**src/rtl/gpio_pkg.sv**
```systemverilog
// Shared definitions for the memory-mapped GPIO port.
// Register offsets and the zero-extension helper for the read path.
package gpio_pkg;

  localparam logic [2:0] GPIO_IN      = 3'd0;
  localparam logic [2:0] GPIO_OUT     = 3'd1;
  localparam logic [2:0] GPIO_SET     = 3'd2;
  localparam logic [2:0] GPIO_CLR     = 3'd3;
  localparam logic [2:0] GPIO_STATUS  = 3'd4;
  localparam logic [2:0] GPIO_MASK    = 3'd5;
  localparam logic [2:0] GPIO_RISE_EN = 3'd6;
  localparam logic [2:0] GPIO_FALL_EN = 3'd7;

  function automatic logic [31:0] zext(
    input logic [31:0] v,
    input int unsigned w
  );
    logic [31:0] m;
    m = (32'h1 << w) - 32'h1;
    if (w >= 32) m = '1;
    return v & m;
  endfunction

endpackage

```
**src/rtl/gpio_mmio_port_sync.sv**
```systemverilog
// Multi-stage input synchroniser for the GPIO pins.
// Every stage clears on reset so edge detection starts from all-low.
module gpio_mmio_port_sync #(
  parameter int WIDTH  = 8,
  parameter int STAGES = 2
) (
  input  logic             clk,
  input  logic             reset,
  input  logic [WIDTH-1:0] d,
  output logic [WIDTH-1:0] q
);

  logic [WIDTH-1:0] chain [STAGES];

  always_ff @(posedge clk) begin
    if (reset) begin
      for (int i = 0; i < STAGES; i++)
        chain[i] <= '0;
    end else begin
      chain[0] <= d;
      for (int i = 1; i < STAGES; i++)
        chain[i] <= chain[i-1];
    end
  end

  assign q = chain[STAGES-1];

endmodule

```
**src/rtl/gpio_mmio_port.sv**
```systemverilog
// Bus-attached GPIO port: synchronised inputs, set/clear outputs,
// sticky edge capture with a maskable level interrupt.
module gpio_mmio_port #(
  parameter int               WIDTH       = 8,
  parameter int               SYNC_STAGES = 2,
  parameter logic [WIDTH-1:0] OUT_RESET   = '0
) (
  input  logic             clk,
  input  logic             reset,
  input  logic             sel,
  input  logic             we,
  input  logic             re,
  input  logic [2:0]       addr,
  input  logic [31:0]      wdata,
  output logic [31:0]      rdata,
  output logic             rvalid,
  input  logic [WIDTH-1:0] GPIO_i,
  output logic [WIDTH-1:0] GPIO_o,
  output logic             irq
);

  import gpio_pkg::*;

  logic [WIDTH-1:0] sync;
  logic [WIDTH-1:0] prev_q;
  logic [WIDTH-1:0] out_q;
  logic [WIDTH-1:0] status_q;
  logic [WIDTH-1:0] mask_q;
  logic [WIDTH-1:0] rise_en_q;
  logic [WIDTH-1:0] fall_en_q;
  logic [WIDTH-1:0] rmux;
  logic [WIDTH-1:0] wd;
  logic [WIDTH-1:0] rise;
  logic [WIDTH-1:0] fall;
  logic [WIDTH-1:0] w1c;
  logic             wr;
  logic             rd;
  logic             unused_wdata;

  gpio_mmio_port_sync #(
    .WIDTH  (WIDTH),
    .STAGES (SYNC_STAGES)
  ) u_sync (
    .clk   (clk),
    .reset (reset),
    .d     (GPIO_i),
    .q     (sync)
  );

  assign wr   = sel & we;
  assign rd   = sel & re;
  assign wd   = wdata[WIDTH-1:0];
  assign rise = sync & ~prev_q & rise_en_q;
  assign fall = ~sync & prev_q & fall_en_q;
  assign w1c  = (wr && addr == GPIO_STATUS) ? wd : '0;

  assign unused_wdata = &{1'b0, wdata};

  always_comb begin
    rmux = '0;
    unique case (addr)
      GPIO_IN:      rmux = sync;
      GPIO_OUT:     rmux = out_q;
      GPIO_SET:     rmux = out_q;
      GPIO_CLR:     rmux = out_q;
      GPIO_STATUS:  rmux = status_q;
      GPIO_MASK:    rmux = mask_q;
      GPIO_RISE_EN: rmux = rise_en_q;
      GPIO_FALL_EN: rmux = fall_en_q;
      default:      rmux = '0;
    endcase
  end

  always_ff @(posedge clk) begin
    if (reset) begin
      prev_q    <= '0;
      out_q     <= OUT_RESET;
      status_q  <= '0;
      mask_q    <= '0;
      rise_en_q <= '0;
      fall_en_q <= '0;
      rdata     <= '0;
      rvalid    <= 1'b0;
      irq       <= 1'b0;
    end else begin
      prev_q   <= sync;
      // a new edge on a bit overrides a same-cycle W1C of that bit
      status_q <= (status_q & ~w1c) | rise | fall;
      irq      <= |(status_q & mask_q);
      rvalid   <= rd;
      if (rd)
        rdata <= zext(32'(rmux), WIDTH);
      if (wr) begin
        unique case (addr)
          GPIO_OUT:     out_q     <= wd;
          GPIO_SET:     out_q     <= out_q | wd;
          GPIO_CLR:     out_q     <= out_q & ~wd;
          GPIO_MASK:    mask_q    <= wd;
          GPIO_RISE_EN: rise_en_q <= wd;
          GPIO_FALL_EN: fall_en_q <= wd;
          default:      ;
        endcase
      end
    end
  end

  assign GPIO_o = out_q;

endmodule

```
**config.mk**
```make
export PLATFORM = asap7
export DESIGN_NAME = gpio_mmio_port
export DESIGN_NICKNAME = d
export VERILOG_FILES = /design/src/rtl/gpio_pkg.sv /design/src/rtl/gpio_mmio_port_sync.sv /design/src/rtl/gpio_mmio_port.sv
export SDC_FILE = /design/constraint.sdc
export NUM_CORES = 1
export LEC_CHECK = 0
export BUFFER_PORTS_ARGS = -buffer_cell BUFx4_ASAP7_75t_R
export CAP_MARGIN = 40
export CORE_MARGIN = 0.75
export CORE_UTILIZATION = 50
export CORNER = BC
export DETAILED_ROUTE_END_ITERATION = 10
export PLACE_DENSITY = 0.89
export RECOVER_POWER = 50
export SYNTH_ARGS = -nofsm -noshare
export SYNTH_HDL_FRONTEND = slang
export SYNTH_HIERARCHICAL = 1
export SYNTH_MINIMUM_KEEP_SIZE = 0
export SYNTH_SLANG_ARGS = --single-unit
```
**constraint.sdc**
```tcl
# times in ps, capacitances in fF
create_clock -name clk -period 150 [get_ports clk]
set_input_delay 15 -clock clk [delete_from_list [all_inputs] [get_ports clk]]
set_output_delay 15 -clock clk [all_outputs]
set_load 2 [all_outputs]
```
# Word-level counts from Yosys, hierarchy flattened
# Memory sizes are Yosys's and may differ from the RTL's.
# Index checks and enable logic that the tools add are counted.
# classes
n_eq_ne	7
mux	8
bitwise_logic	18
reduce_logical	9
# ops
op	n
bitwise AND 8 bit	7
one-hot mux 8 bit (6 select lines)	1
NOT 8 bit	4
two-way mux 8 bit	3
bitwise OR 8 bit	3
one-hot mux 8 bit (3 select lines)	1
== test 3 bit (second input constant)	4
AND reduction 2 bit	4
OR reduction 8 bit	1
== test 3 x 2 -> 1 bit (second input constant)	2
== test 3 x 1 -> 1 bit (second input constant)	1
zero test 3 bit	1
two-way mux 1 bit	3
nonzero test 3 bit	1
OR reduction 3 bit	1
bitwise AND 1 bit	2
bitwise OR 1 bit	2
logical AND 1 bit	1
# totals
reg_bits	58
mem_bits_rw	16
inputBits	48
output_inout_bits	42
word_cells	52
memories	1
# mem_list
memory	words	width	read_ports	rd_ports_with_merged_regs	write_ports	line_no	source
u_sync.chain	2	8	2	0	2	gpio_mmio_port_sync.sv:13	logic [WIDTH-1:0] chain [STAGES];

# Depth between registers and ports, before layout
# Gate-level depths: netlist of the first run.
# logic_depth
depth_word	7
mapped_depth	8

# Modules after synthesis
# The synthesis of the first run kept the hierarchy.
# modules_own_cells
module	n_inst	cells_per_inst	area_per_inst_um2	seq_area_each_um2
gpio_mmio_port	1	340	43.653	16.913
gpio_mmio_port_sync	1	50	7.873	4.666

# Worst setup path before layout of the first run
# No wires, ideal clock.
# synth_timing
path_kind	input to register
startpoint	input addr[2]
endpoint	register mask_q[6]
setup_time_ps	15.2
arrival_ps	136.8
required_time_ps	134.8
setup_slack_ps	-2.0
cell_stages	8
path_cell_list	BUFx6f AND3x1 INVx1 OR2x2 BUFx3 BUFx4f NAND2x1 OA211x2
# synth_via
elab_chain_len	2
# synth_rtl
element	line_no	source
start: declaration	gpio_mmio_port.sv:13	input logic [2:0] addr,
== test 3 bit	gpio_mmio_port.sv:94	unique case (addr)
AND reduction 2 bit (no source line)	n/a	
end signal: assignment	gpio_mmio_port.sv:98	GPIO_MASK: mask_q <= wd;
end: declaration	gpio_mmio_port.sv:28	logic [WIDTH-1:0] mask_q;
# Every way passes these cells.
# A chain may end at the register's enable or synchronous reset.

# Worst setup path in the final report of the first run
# layout_timing
startpoint	register fall_en_q[7]
endpoint	register rdata[7]
# layout_via
elab_chain_len	1
# layout_rtl
element	line_no	source
start: declaration	gpio_mmio_port.sv:30	logic [WIDTH-1:0] fall_en_q;
start signal: assignment	gpio_mmio_port.sv:100	GPIO_FALL_EN: fall_en_q <= wd;
one-hot mux 8 bit (6 select lines)	gpio_mmio_port.sv:61	unique case (addr)
end signal: assignment	gpio_mmio_port.sv:92	rdata <= zext(32'(rmux), WIDTH);
end: declaration	gpio_mmio_port.sv:15	output logic [31:0] rdata,
# Every way passes these cells.

==> results_dict.tcl, run 1 <==
set metrics [dict create \
    async_flop_share_pct 0 \
    outcome "completed" \
    drc 0 \
    wl_per_cell_um 1.81 \
    r2r_setup_slack_ps 3 \
    ys.flop_type "DFFHQNx1" \
    ant_nets 0 \
    nNetsFinal 523 \
    p_comb_share_pct 14.6 \
    cts.clk_slew.worst_paths_ps 31 \
    drive_gt1_share_pct 42.5 \
    start_util_pct 51.1 \
    sw_frac_of_total_pct 28.5 \
    grt_max_degree 47 \
    path_cells "AND2x2 -> AO21x1 -> OA211x2 -> OA211x2 -> AOI211x1" \
    dr_wl_m3_um 472 \
    timing.final.hold_violations 0 \
    num_vias 3777 \
    power.density_nw_per_um2 24700 \
    port_buffers 41 \
    crit_end "rdata[7]$_SDFFE_PP0P_" \
    wl_m4_um 143 \
    cts_htree_levels 3 \
    antenna_cells 0 \
    crit_start "fall_en_q[7]$_SDFFE_PP0P_" \
    cp_max_fo 2 \
    p_seq_share_pct 51.9 \
    hold_class "input pin to register" \
    synthDistinctLibCells 32 \
    coreArea_um2 101 \
    power.switching_mw 0.430 \
    clk_latency_ps 49 \
    crit_slowest_cell "DFFHQNx1" \
    cts_buffer_depth 2 \
    die_x_um 11.7 \
    grt.total_usage_pct 9.20 \
    fin_cells 554 \
    die-area_um2 136 \
    cts.sinks 74 \
    rows 37 \
    syn-cell-area_um2 51.5 \
    gp_congestion 0.627 \
    root_buffer "BUFx2" \
    slowest_delay_ps 43 \
    critPathCaptureType "register" \
    gr-total-overflow 0 \
    drtIter0Drc 83 \
    ys_ff_latch 74 \
    ys_seq_area_share_pct 41.9 \
    io_pins 90 \
    crit_arrival_ps 183 \
    path_class "register to register" \
    cts_tree "done" \
    tightest_slew_ps 112 \
    synth_cells 390 \
    startpoint_type "register" \
    grt_first_pass_wirelength_um 1600 \
    drtPass1Iterations 4 \
    layout_common_cells "DFFHQNx1 (74), BUFx2 (53), NAND2x1 (42), BUFx4 (41), OA211x2 (37)" \
    tns_ps 0 \
    grt_pass1_vias 3479 \
    vdd_drop_max_mv 9.08 \
    die_y_um 11.7 \
    area_growth_pct 18.2 \
    final.min_clock_period_ps 147 \
    final_max_slew_viol_count 0 \
    postCtsSetupBuffers 0 \
    max_freq_mhz 6810 \
    worst_clock_skew_ps 4.21 \
    drt-m2-wl_um 353 \
    vias_per_cell 6.82 \
    final_common_cell "DFFHQNx1" \
    finalSetupViolCount 0 \
    critPathMostFrequentCell "OA211x2" \
    cellLeakagePower_nw 38.5 \
    rsz0062_at_grt "true" \
    slew-limit-headroom_pct 65.2 \
    ctsResizeCount 0 \
    syn_avg_cell_area_um2 0.132 \
    p_int_mw 1.08 \
    cp.required_ps 186 \
    worstRegToRegCells 5 \
    dp.cells 499 \
    pwr-share-clk_pct 33.5 \
    routed_wl_um 1000 \
    ys_warn_count 33 \
    drv_cap 0 \
    timing.rr.start "fall_en_q[7]$_SDFFE_PP0P_" \
    fin_crit_sh_pct 97.9 \
    rr_endpoint "rdata[7]$_SDFFE_PP0P_" \
    cts_buffers 9 \
    dpl.hpwl_um 699 \
]
per-layer routing:
metal / part of all wire (%) / track usage (%)
M7: 0 / 0
M6: 0 / 0
M5: 3.4 / 3.01
M4: 14 / 3.11
M3: 47 / 18.0
M2: 35 / 20.9
worst max-delay path, delay by kind of cell, from the launching register on:
family | cells | cell delay [ps]
flops | 1 | 43
simple gates | 1 | 17
compound gates | 4 | 74
state kept, by name, summed over array words and instances (netlist names):
| name | flops |
|---|---|
| rvalid | 1 |
| fall_en_q | 8 |
| status_q | 8 |
| irq | 1 |
| u_sync/chain | 16 |
| prev_q | 8 |
| GPIO_o | 8 |
| rdata | 8 |
| mask_q | 8 |
| rise_en_q | 8 |
metrics by stage:
| stage | power [mW] | hold slack (ps) | util [%] | worst slack (ps) | instance area, um2 |
|---|---|---|---|---|---|
| after floorplan | 0.964 | 16.1 | - | 0.669 | 52.7 |
| after global placement | 1.01 | 33.0 | 56.6 | -5.93 | 57.1 |
| after detailed placement | 1.01 | 33.1 | 56.6 | -5.91 | 57.1 |
| after CTS | 1.51 | 0.0593 | 60.3 | 1.92 | 60.8 |
| after global routing | 1.54 | 0.274 | 60.4 | -0.970 | 60.9 |
| final | 1.51 | 2.24 | 60.4 | 3.20 | 60.9 |
synthesized netlist by cell type (all sizes together), types with 4 or more instances:
library cell  number  area share, %
AND2              22            4.6
AO21              10            1.7
AO32               8            1.8
BUF               53            9.0
DFFHQN            74             42
INV               38            3.5
NAND2             43            7.4
NOR2              25            4.2
OA21              11            2.2
OA211             37            8.4
OA33               5            1.4
OAI21             15            3.4
OAI22              4            1.1
OR3               23            3.9
power by group through the flow:
| stage | logic, mW | clock network, mW | registers [mW] |
|---|---|---|---|
| 2_1_floorplan | 0.156 | 0 | 0.809 |
| 3_3_place_gp | 0.199 | 0 | 0.810 |
| 3_5_place_dp | 0.202 | 0 | 0.811 |
| 4_1_cts | 0.218 | 0.506 | 0.782 |
| 5_1_grt | 0.228 | 0.528 | 0.783 |
| 6_report | 0.219 | 0.505 | 0.782 |
how the worst min path moves through the flow:
| stage | startpoint | slack, ps | to | depth (start not counted) |
|---|---|---|---|---|
| after detailed placement | u_sync/chain[0][6]$_SDFF_PP0_ | 33 | u_sync/chain[0][14]$_SDFF_PP0_ | 1 |
| after CTS | wdata[6] | 0.06 | GPIO_o[6]$_SDFFE_PP0P_ | 3 |
| after global placement | u_sync/chain[0][5]$_SDFF_PP0_ | 33 | u_sync/chain[0][13]$_SDFF_PP0_ | 1 |
| after global routing | re | 0.3 | rdata[4]$_SDFFE_PP0P_ | 3 |
| after floorplan | GPIO_i[0] | 16 | u_sync/chain[0][0]$_SDFF_PP0_ | 1 |
| final | reset | 2 | u_sync/chain[0][11]$_SDFF_PP0_ | 3 |
repair_timing:
action	4_1_cts	5_1_grt
hold buffers	28	11
hold endpoints to repair	40	11
endpoints found under the setup margin	0	1
cell type report:
class	instances	area [um2]
fillers	514	40.0
multi-input cells	224	23.1
flip-flops and latches	74	21.6
repair buffers	104	9.52
well taps	74	2.16
inverters	38	1.82
clock buffers	10	1.09
tie cells	24	1.05
clock inverters	6	0.569
cells by family after synthesis:
group / synth area share (%)
and+or+nand+nor: 22.4
DFF: 41.9
AOI/OAI and AO/OA: 23.1
other: 0.0849
buffers and inverters: 12.5
Power figures use the tool's default switching activity.
==> inputs of run 2 (changes only) <==
BUFFER_PORTS_ARGS = -buffer_cell BUFx2_ASAP7_75t_R   (was -buffer_cell BUFx4_ASAP7_75t_R)
CORE_UTILIZATION = 59   (was 50)
PLACE_DENSITY = 0.95   (was 0.89)
clock period = 170 ps   (was 150 ps; I/O delays follow)
==> run 2 against run 1 <==
Effect of this change:
- flip-flop and latch count unchanged
- wire length is 2.6% higher
- final area down 3.9%
- sequential power shrank 12%
- die area fell by 13%
- register-to-register slack better by 16 ps
- via count is 2.6% lower
- critical endpoint unchanged
- non-clock buffer count is 13 lower
- largest power group unchanged
- highest routed layer is now M6
- largest cell class unchanged
- first-iteration DRC count grew 19%
==> results_dict.tcl, run 2 (synthesis gave the netlist of run 1 again) <==
set metrics [dict create \
    grt.total_usage_pct 10.8 \
    die_x_um 10.8 \
    cp_max_fo 3 \
    crit_start "fall_en_q[7]$_SDFFE_PP0P_" \
    rows 34 \
    rsz0062_at_grt "false" \
    grt_max_degree 47 \
    final_max_slew_viol_count 0 \
    dpl.hpwl_um 689 \
    crit_end "rdata[7]$_SDFFE_PP0P_" \
    path_cells "AND2x2 -> AO21x1 -> OA211x2 -> OA211x2 -> AOI211x1" \
    slowest_delay_ps 47 \
    cellLeakagePower_nw 36.1 \
    crit_slowest_cell "DFFHQNx1" \
    vdd_drop_max_mv 6.01 \
    cts.clk_slew.worst_paths_ps 27 \
    tns_ps 0 \
    drc 0 \
    final.min_clock_period_ps 151 \
    max_freq_mhz 6610 \
    drt-m2-wl_um 344 \
    critPathCaptureType "register" \
    die_y_um 10.8 \
    worst_clock_skew_ps 3.57 \
    regMostFlops "u_sync/chain" \
    outcome "completed" \
    hold_class "input pin to register" \
    gr-total-overflow 0 \
    path_delay_family "compound AO/OA/AOI/OAI gates" \
    die-area_um2 118 \
    dr_wl_m3_um 524 \
    cp.required_ps 205 \
    io_pins 90 \
    cts_buffers 9 \
    cts.sinks 74 \
    start_util_pct 60.4 \
    drtPass1Iterations 4 \
    vias_per_cell 6.89 \
    ant_nets 0 \
    ctsResizeCount 0 \
    routed_wl_um 1030 \
    coreArea_um2 85.3 \
    area_growth_pct 13.6 \
    antenna_cells 0 \
    whs_ps 1.46 \
    nNetsFinal 510 \
    critPathMostFrequentCell "OA211x2" \
    drv_cap 0 \
    largest_register_ffs 16 \
    timing.rr.start "fall_en_q[7]$_SDFFE_PP0P_" \
    startpoint_type "register" \
    rr_endpoint "rdata[7]$_SDFFE_PP0P_" \
    timing.final.hold_violations 0 \
    cts_htree_levels 3 \
    clk_latency_ps 47 \
    num_vias 3679 \
    tightest_slew_ps 120 \
    grt_pass1_vias 3499 \
    gp_congestion 0.597 \
    final_core_util_pct 68.6 \
    hp-start "wdata[2]" \
    drive_gt1_share_pct 40.6 \
    r2r_setup_slack_ps 19 \
    critPathBufInv 0 \
    wl_m4_um 125 \
    fin_crit_sh_pct 89.0 \
    wl_per_cell_um 1.93 \
    crit_arrival_ps 187 \
    cts_tree "done" \
    cts_buffer_depth 2 \
    power.density_nw_per_um2 23100 \
    cp.depth 5 \
    slew-limit-headroom_pct 62.5 \
    grt_first_pass_wirelength_um 1640 \
    root_buffer "BUFx2" \
    drtIter0Drc 99 \
    finalSetupViolCount 0 \
    path_class "register to register" \
    layout_common_cells "BUFx2 (88), DFFHQNx1 (74), NAND2x1 (42), INVx1 (37), OA211x2 (37)" \
    port_buffers 41 \
    worstRegToRegCells 5 \
    final_common_cell "BUFx2" \
]
## run 2: changes by cell type in the layout (fill, tap and decap cells not counted)
cell    previous run  this run
INVx8              1         0
BUFx2             53        88
AND2x2            20        14
BUFx12             0         2
BUFx6f             8         2
INVx5              4         2
INVx1             36        37
INVx6              1         0
INVx3              2         1
AND2x4             2         8
BUFx4             41         0
## run 2: final cells by class
type,count,area (um2)
well taps,68,1.98
clock buffers,13,1.63
repair buffers,91,6.94
inverters,38,1.72
fillers,428,26.7
tie cells,24,1.05
clock inverters,2,0.175
flip-flops and latches,74,21.6
multi-input cells,224,23.4
## run 2: worst min-delay path by stage
stage | endpoint | depth (start not counted) | slack [ps]
final | GPIO_o[2]$_SDFFE_PP0P_ | 3 | 1
after detailed placement | u_sync/chain[0][7]$_SDFF_PP0_ | 2 | 30
after global routing | GPIO_o[6]$_SDFFE_PP0P_ | 3 | 0.3
after global placement | u_sync/chain[0][5]$_SDFF_PP0_ | 2 | 30
after CTS | GPIO_o[5]$_SDFFE_PP0P_ | 3 | 0.4
after floorplan | u_sync/chain[0][0]$_SDFF_PP0_ | 1 | 18
## run 2: worst register-to-register path: cells and delay by family (launching register included)
| kind | cells | stage delay [ps] |
|---|---|---|
| flip-flops | 1 | 47 |
| AND/OR/NAND/NOR | 1 | 20 |
| AO/OA/AOI/OAI | 4 | 73 |
## run 2: per-stage QoR
step                      cell area, um2  cells  total power [mW]  setup WS (ps)
after global placement              54.7    487             0.873           4.38
after CTS                           58.2    526              1.34           18.1
final                               58.5    534              1.35           18.7
after floorplan                     52.5    413             0.849           16.0
after global routing                58.5    534              1.38           15.3
after detailed placement            54.7    487             0.876           3.33
## run 2: layer usage
layer	part of all wire, %	GRT usage, %	up-vias
M1	-	-	1422
M2	33	24.0	1914
M3	51	22.2	298
M4	12	2.58	43
M5	3.2	3.83	2
M6	0.097	0	0
M7	0	0	-
## run 2: where the power goes
group          total (mW)  internal [mW]  leakage, nW  switching, mW
sequential          0.690          0.675         12.1         0.0144
combinational       0.176         0.0799         22.5         0.0964
clock               0.483          0.244         1.48          0.239
total                1.35          0.999         36.1          0.350
## run 2: repair_timing
action	4_1_cts	5_1_grt
hold buffers	24	8
setup buffers	0	0
endpoints found under the hold margin	40	8
==> inputs of run 3 (changes only) <==
SYNTH_HIERARCHICAL = not set   (was 1)
SYNTH_MINIMUM_KEEP_SIZE = not set   (was 0)
==> run 3 against run 2 <==
Effect of this change:
- global-route usage is essentially flat
- largest cell class unchanged
- setup slack gained 9.0 ps
- maximum frequency grew 6.3%
==> results_dict.tcl, run 3 <==
set metrics [dict create \
    outcome "completed" \
    grt_first_pass_wirelength_um 1540 \
    layout_common_cells "BUFx2 (83), DFFHQNx1 (74), NAND2x1 (36), OA211x2 (31), OR3x1 (30)" \
    final_max_slew_viol_count 0 \
    vdd_drop_max_mv 5.09 \
    die_x_um 10.7 \
    drtPass1Iterations 6 \
    grt_pass1_vias 3329 \
    largest_register_ffs 16 \
    cts_tree "done" \
    whs_ps 2.92 \
    rows 33 \
    drive_gt1_share_pct 39.9 \
    startpoint_type "register" \
    ys_seq_area_share_pct 43.1 \
    cellLeakagePower_nw 34.0 \
    routed_wl_um 953 \
    cts_buffers 9 \
    num_vias 3611 \
    fin_cells 515 \
    final_common_cell "BUFx2" \
    final_area_um2 56.6 \
    tightest_slew_ps 77.5 \
    cp_max_fo 4 \
    synth.top_cell.area_share_pct 43.1 \
    die_y_um 10.7 \
    wl_per_cell_um 1.85 \
    cts.clk_slew.worst_paths_ps 26 \
    timing.final.hold_violations 0 \
    grt_max_degree 41 \
    tns_ps 0 \
    die-area_um2 115 \
    synthDistinctLibCells 25 \
    gp_congestion 0.562 \
    synth_area_leaders "DFFHQNx1 (43%), OA211x2 (7.2%), NAND2x1 (6.3%), OR3x1 (5.2%), BUFx2 (5.1%)" \
    ys_ff_latch 74 \
    worstRegToRegCells 4 \
    postCtsSetupBuffers 0 \
    dpl.hpwl_um 672 \
    crit_arrival_ps 176 \
    final_core_util_pct 69.2 \
    start_util_pct 61.1 \
    syn-cell-area_um2 50.0 \
    place_area_um2 53.6 \
    ys.flop_type "DFFHQNx1" \
    cp.required_ps 204 \
    area_growth_pct 13.2 \
    vias_per_cell 7.01 \
    async_flop_share_pct 0 \
    coreArea_um2 81.8 \
    path_class "register to register" \
    ant_nets 0 \
    nNetsFinal 493 \
    ctsResizeCount 0 \
    worst_clock_skew_ps 3.72 \
    finalSetupViolCount 0 \
    drtIter0Drc 103 \
    cts_buffer_depth 2 \
    synthTopCellsByCount "DFFHQNx1 (74), NAND2x1 (36), BUFx2 (35), OA211x2 (31), OR3x1 (30)" \
    io_pins 90 \
    power.density_nw_per_um2 22100 \
    antenna_cells 0 \
    max_freq_mhz 7030 \
    synth_cells 376 \
    critPathCaptureType "register" \
    postCtsHoldBufs 24 \
    nFillCells 394 \
    gr-total-overflow 0 \
    synth.most_common_cell "DFFHQNx1" \
    syn_avg_cell_area_um2 0.133 \
    rsz0062_at_grt "false" \
    drv_cap 0 \
    synth_top_area_cell "DFFHQNx1" \
    grt.total_usage_pct 10.8 \
    whs_path_depth 4 \
    port_buffers 41 \
    cts.sinks 74 \
    clk_latency_ps 47 \
    regMostFlops "u_sync.chain" \
    final.min_clock_period_ps 142 \
    hold_class "input pin to register" \
    root_buffer "BUFx2" \
    fin_crit_sh_pct 83.7 \
    slew-limit-headroom_pct 75.8 \
    cts_htree_levels 3 \
    dp.cells 475 \
    ys_warn_count 1 \
    drc 0 \
]
## run 3: cell count changes in the layout (fill, tap and decap cells not counted), moves of 6 or more
| cell | delta |
|---|---|
| AO32x2 | +8 |
| OAI21x1 | -7 |
| OR2x2 | +6 |
| AO32x1 | -8 |
| OR3x1 | +7 |
| NAND2x1 | -6 |
| INVx1 | -8 |
| AND2x4 | -8 |
| OA211x2 | -6 |
| AOI21x1 | +8 |
| AOI221x1 | +7 |
## run 3: cells by family after synthesis
logic type,count (synthesis),share of synthesized area (%)
and+or+nand+nor,132,23.6
DFF,74,43.1
AOI/OAI and AO/OA,92,22.6
buffers and inverters,77,10.6
other,1,0.0875
## run 3: stage by stage
stage	setup WS, ps	power, mW
after detailed placement	13.6	0.861
final	27.7	1.25
after global routing	25.5	1.28
after global placement	14.0	0.859
after floorplan	23.6	0.834
after CTS	28.4	1.25
## run 3: layout make-up
type                    count  area (um2)  share of cell area, %
repair buffers             82        6.18                   10.9
multi-input cells         224        23.1                   40.8
clock buffers              14        1.39                   2.45
tie cells                  24        1.05                   1.85
clock inverters             1      0.0729                  0.129
well taps                  66        1.92                   3.40
inverters                  30        1.33                   2.34
flip-flops and latches     74        21.6                   38.1
## run 3: path summary, 6_finish.rpt
check	from	to	slack, ps
worst min-delay path	GPIO_i[7]	u_sync.chain[0][7]$_SDFF_PP0_	3
worst max register to register	u_sync.chain[0][13]$_SDFF_PP0_	rdata[5]$_SDFFE_PP0P_	28
worst max-delay path	u_sync.chain[0][13]$_SDFF_PP0_	rdata[5]$_SDFFE_PP0P_	28
worst min register to register	u_sync.chain[0][5]$_SDFF_PP0_	u_sync.chain[0][13]$_SDFF_PP0_	32
## run 3: power by group
| part | switching, mW | total (mW) | internal [mW] |
|---|---|---|---|
| clock network | 0.222 | 0.404 | 0.182 |
| logic | 0.0872 | 0.155 | 0.0675 |
| registers | 0.0175 | 0.693 | 0.675 |
## run 3: critical path, stage by stage (launching register included)
cell and delay (ps):
DFFHQNx1 50, OR4x1 29, OA21x2 13, OA211x2 25
AOI221x1 12
## run 3: layer usage
| layer | global-route usage [%] | vias up | wire, um | part of all wire, % |
|---|---|---|---|---|
| M2 | 24.9 | 1869 | 334 | 35 |
| M5 | 4.66 | 0 | 40 | 4.2 |
| M1 | - | 1391 | - | - |
| M6 | 0 | 0 | 0 | 0 |
| M7 | 0 | - | 0 | 0 |
| M3 | 20.0 | 309 | 442 | 46 |
| M4 | 3.57 | 42 | 135 | 14 |
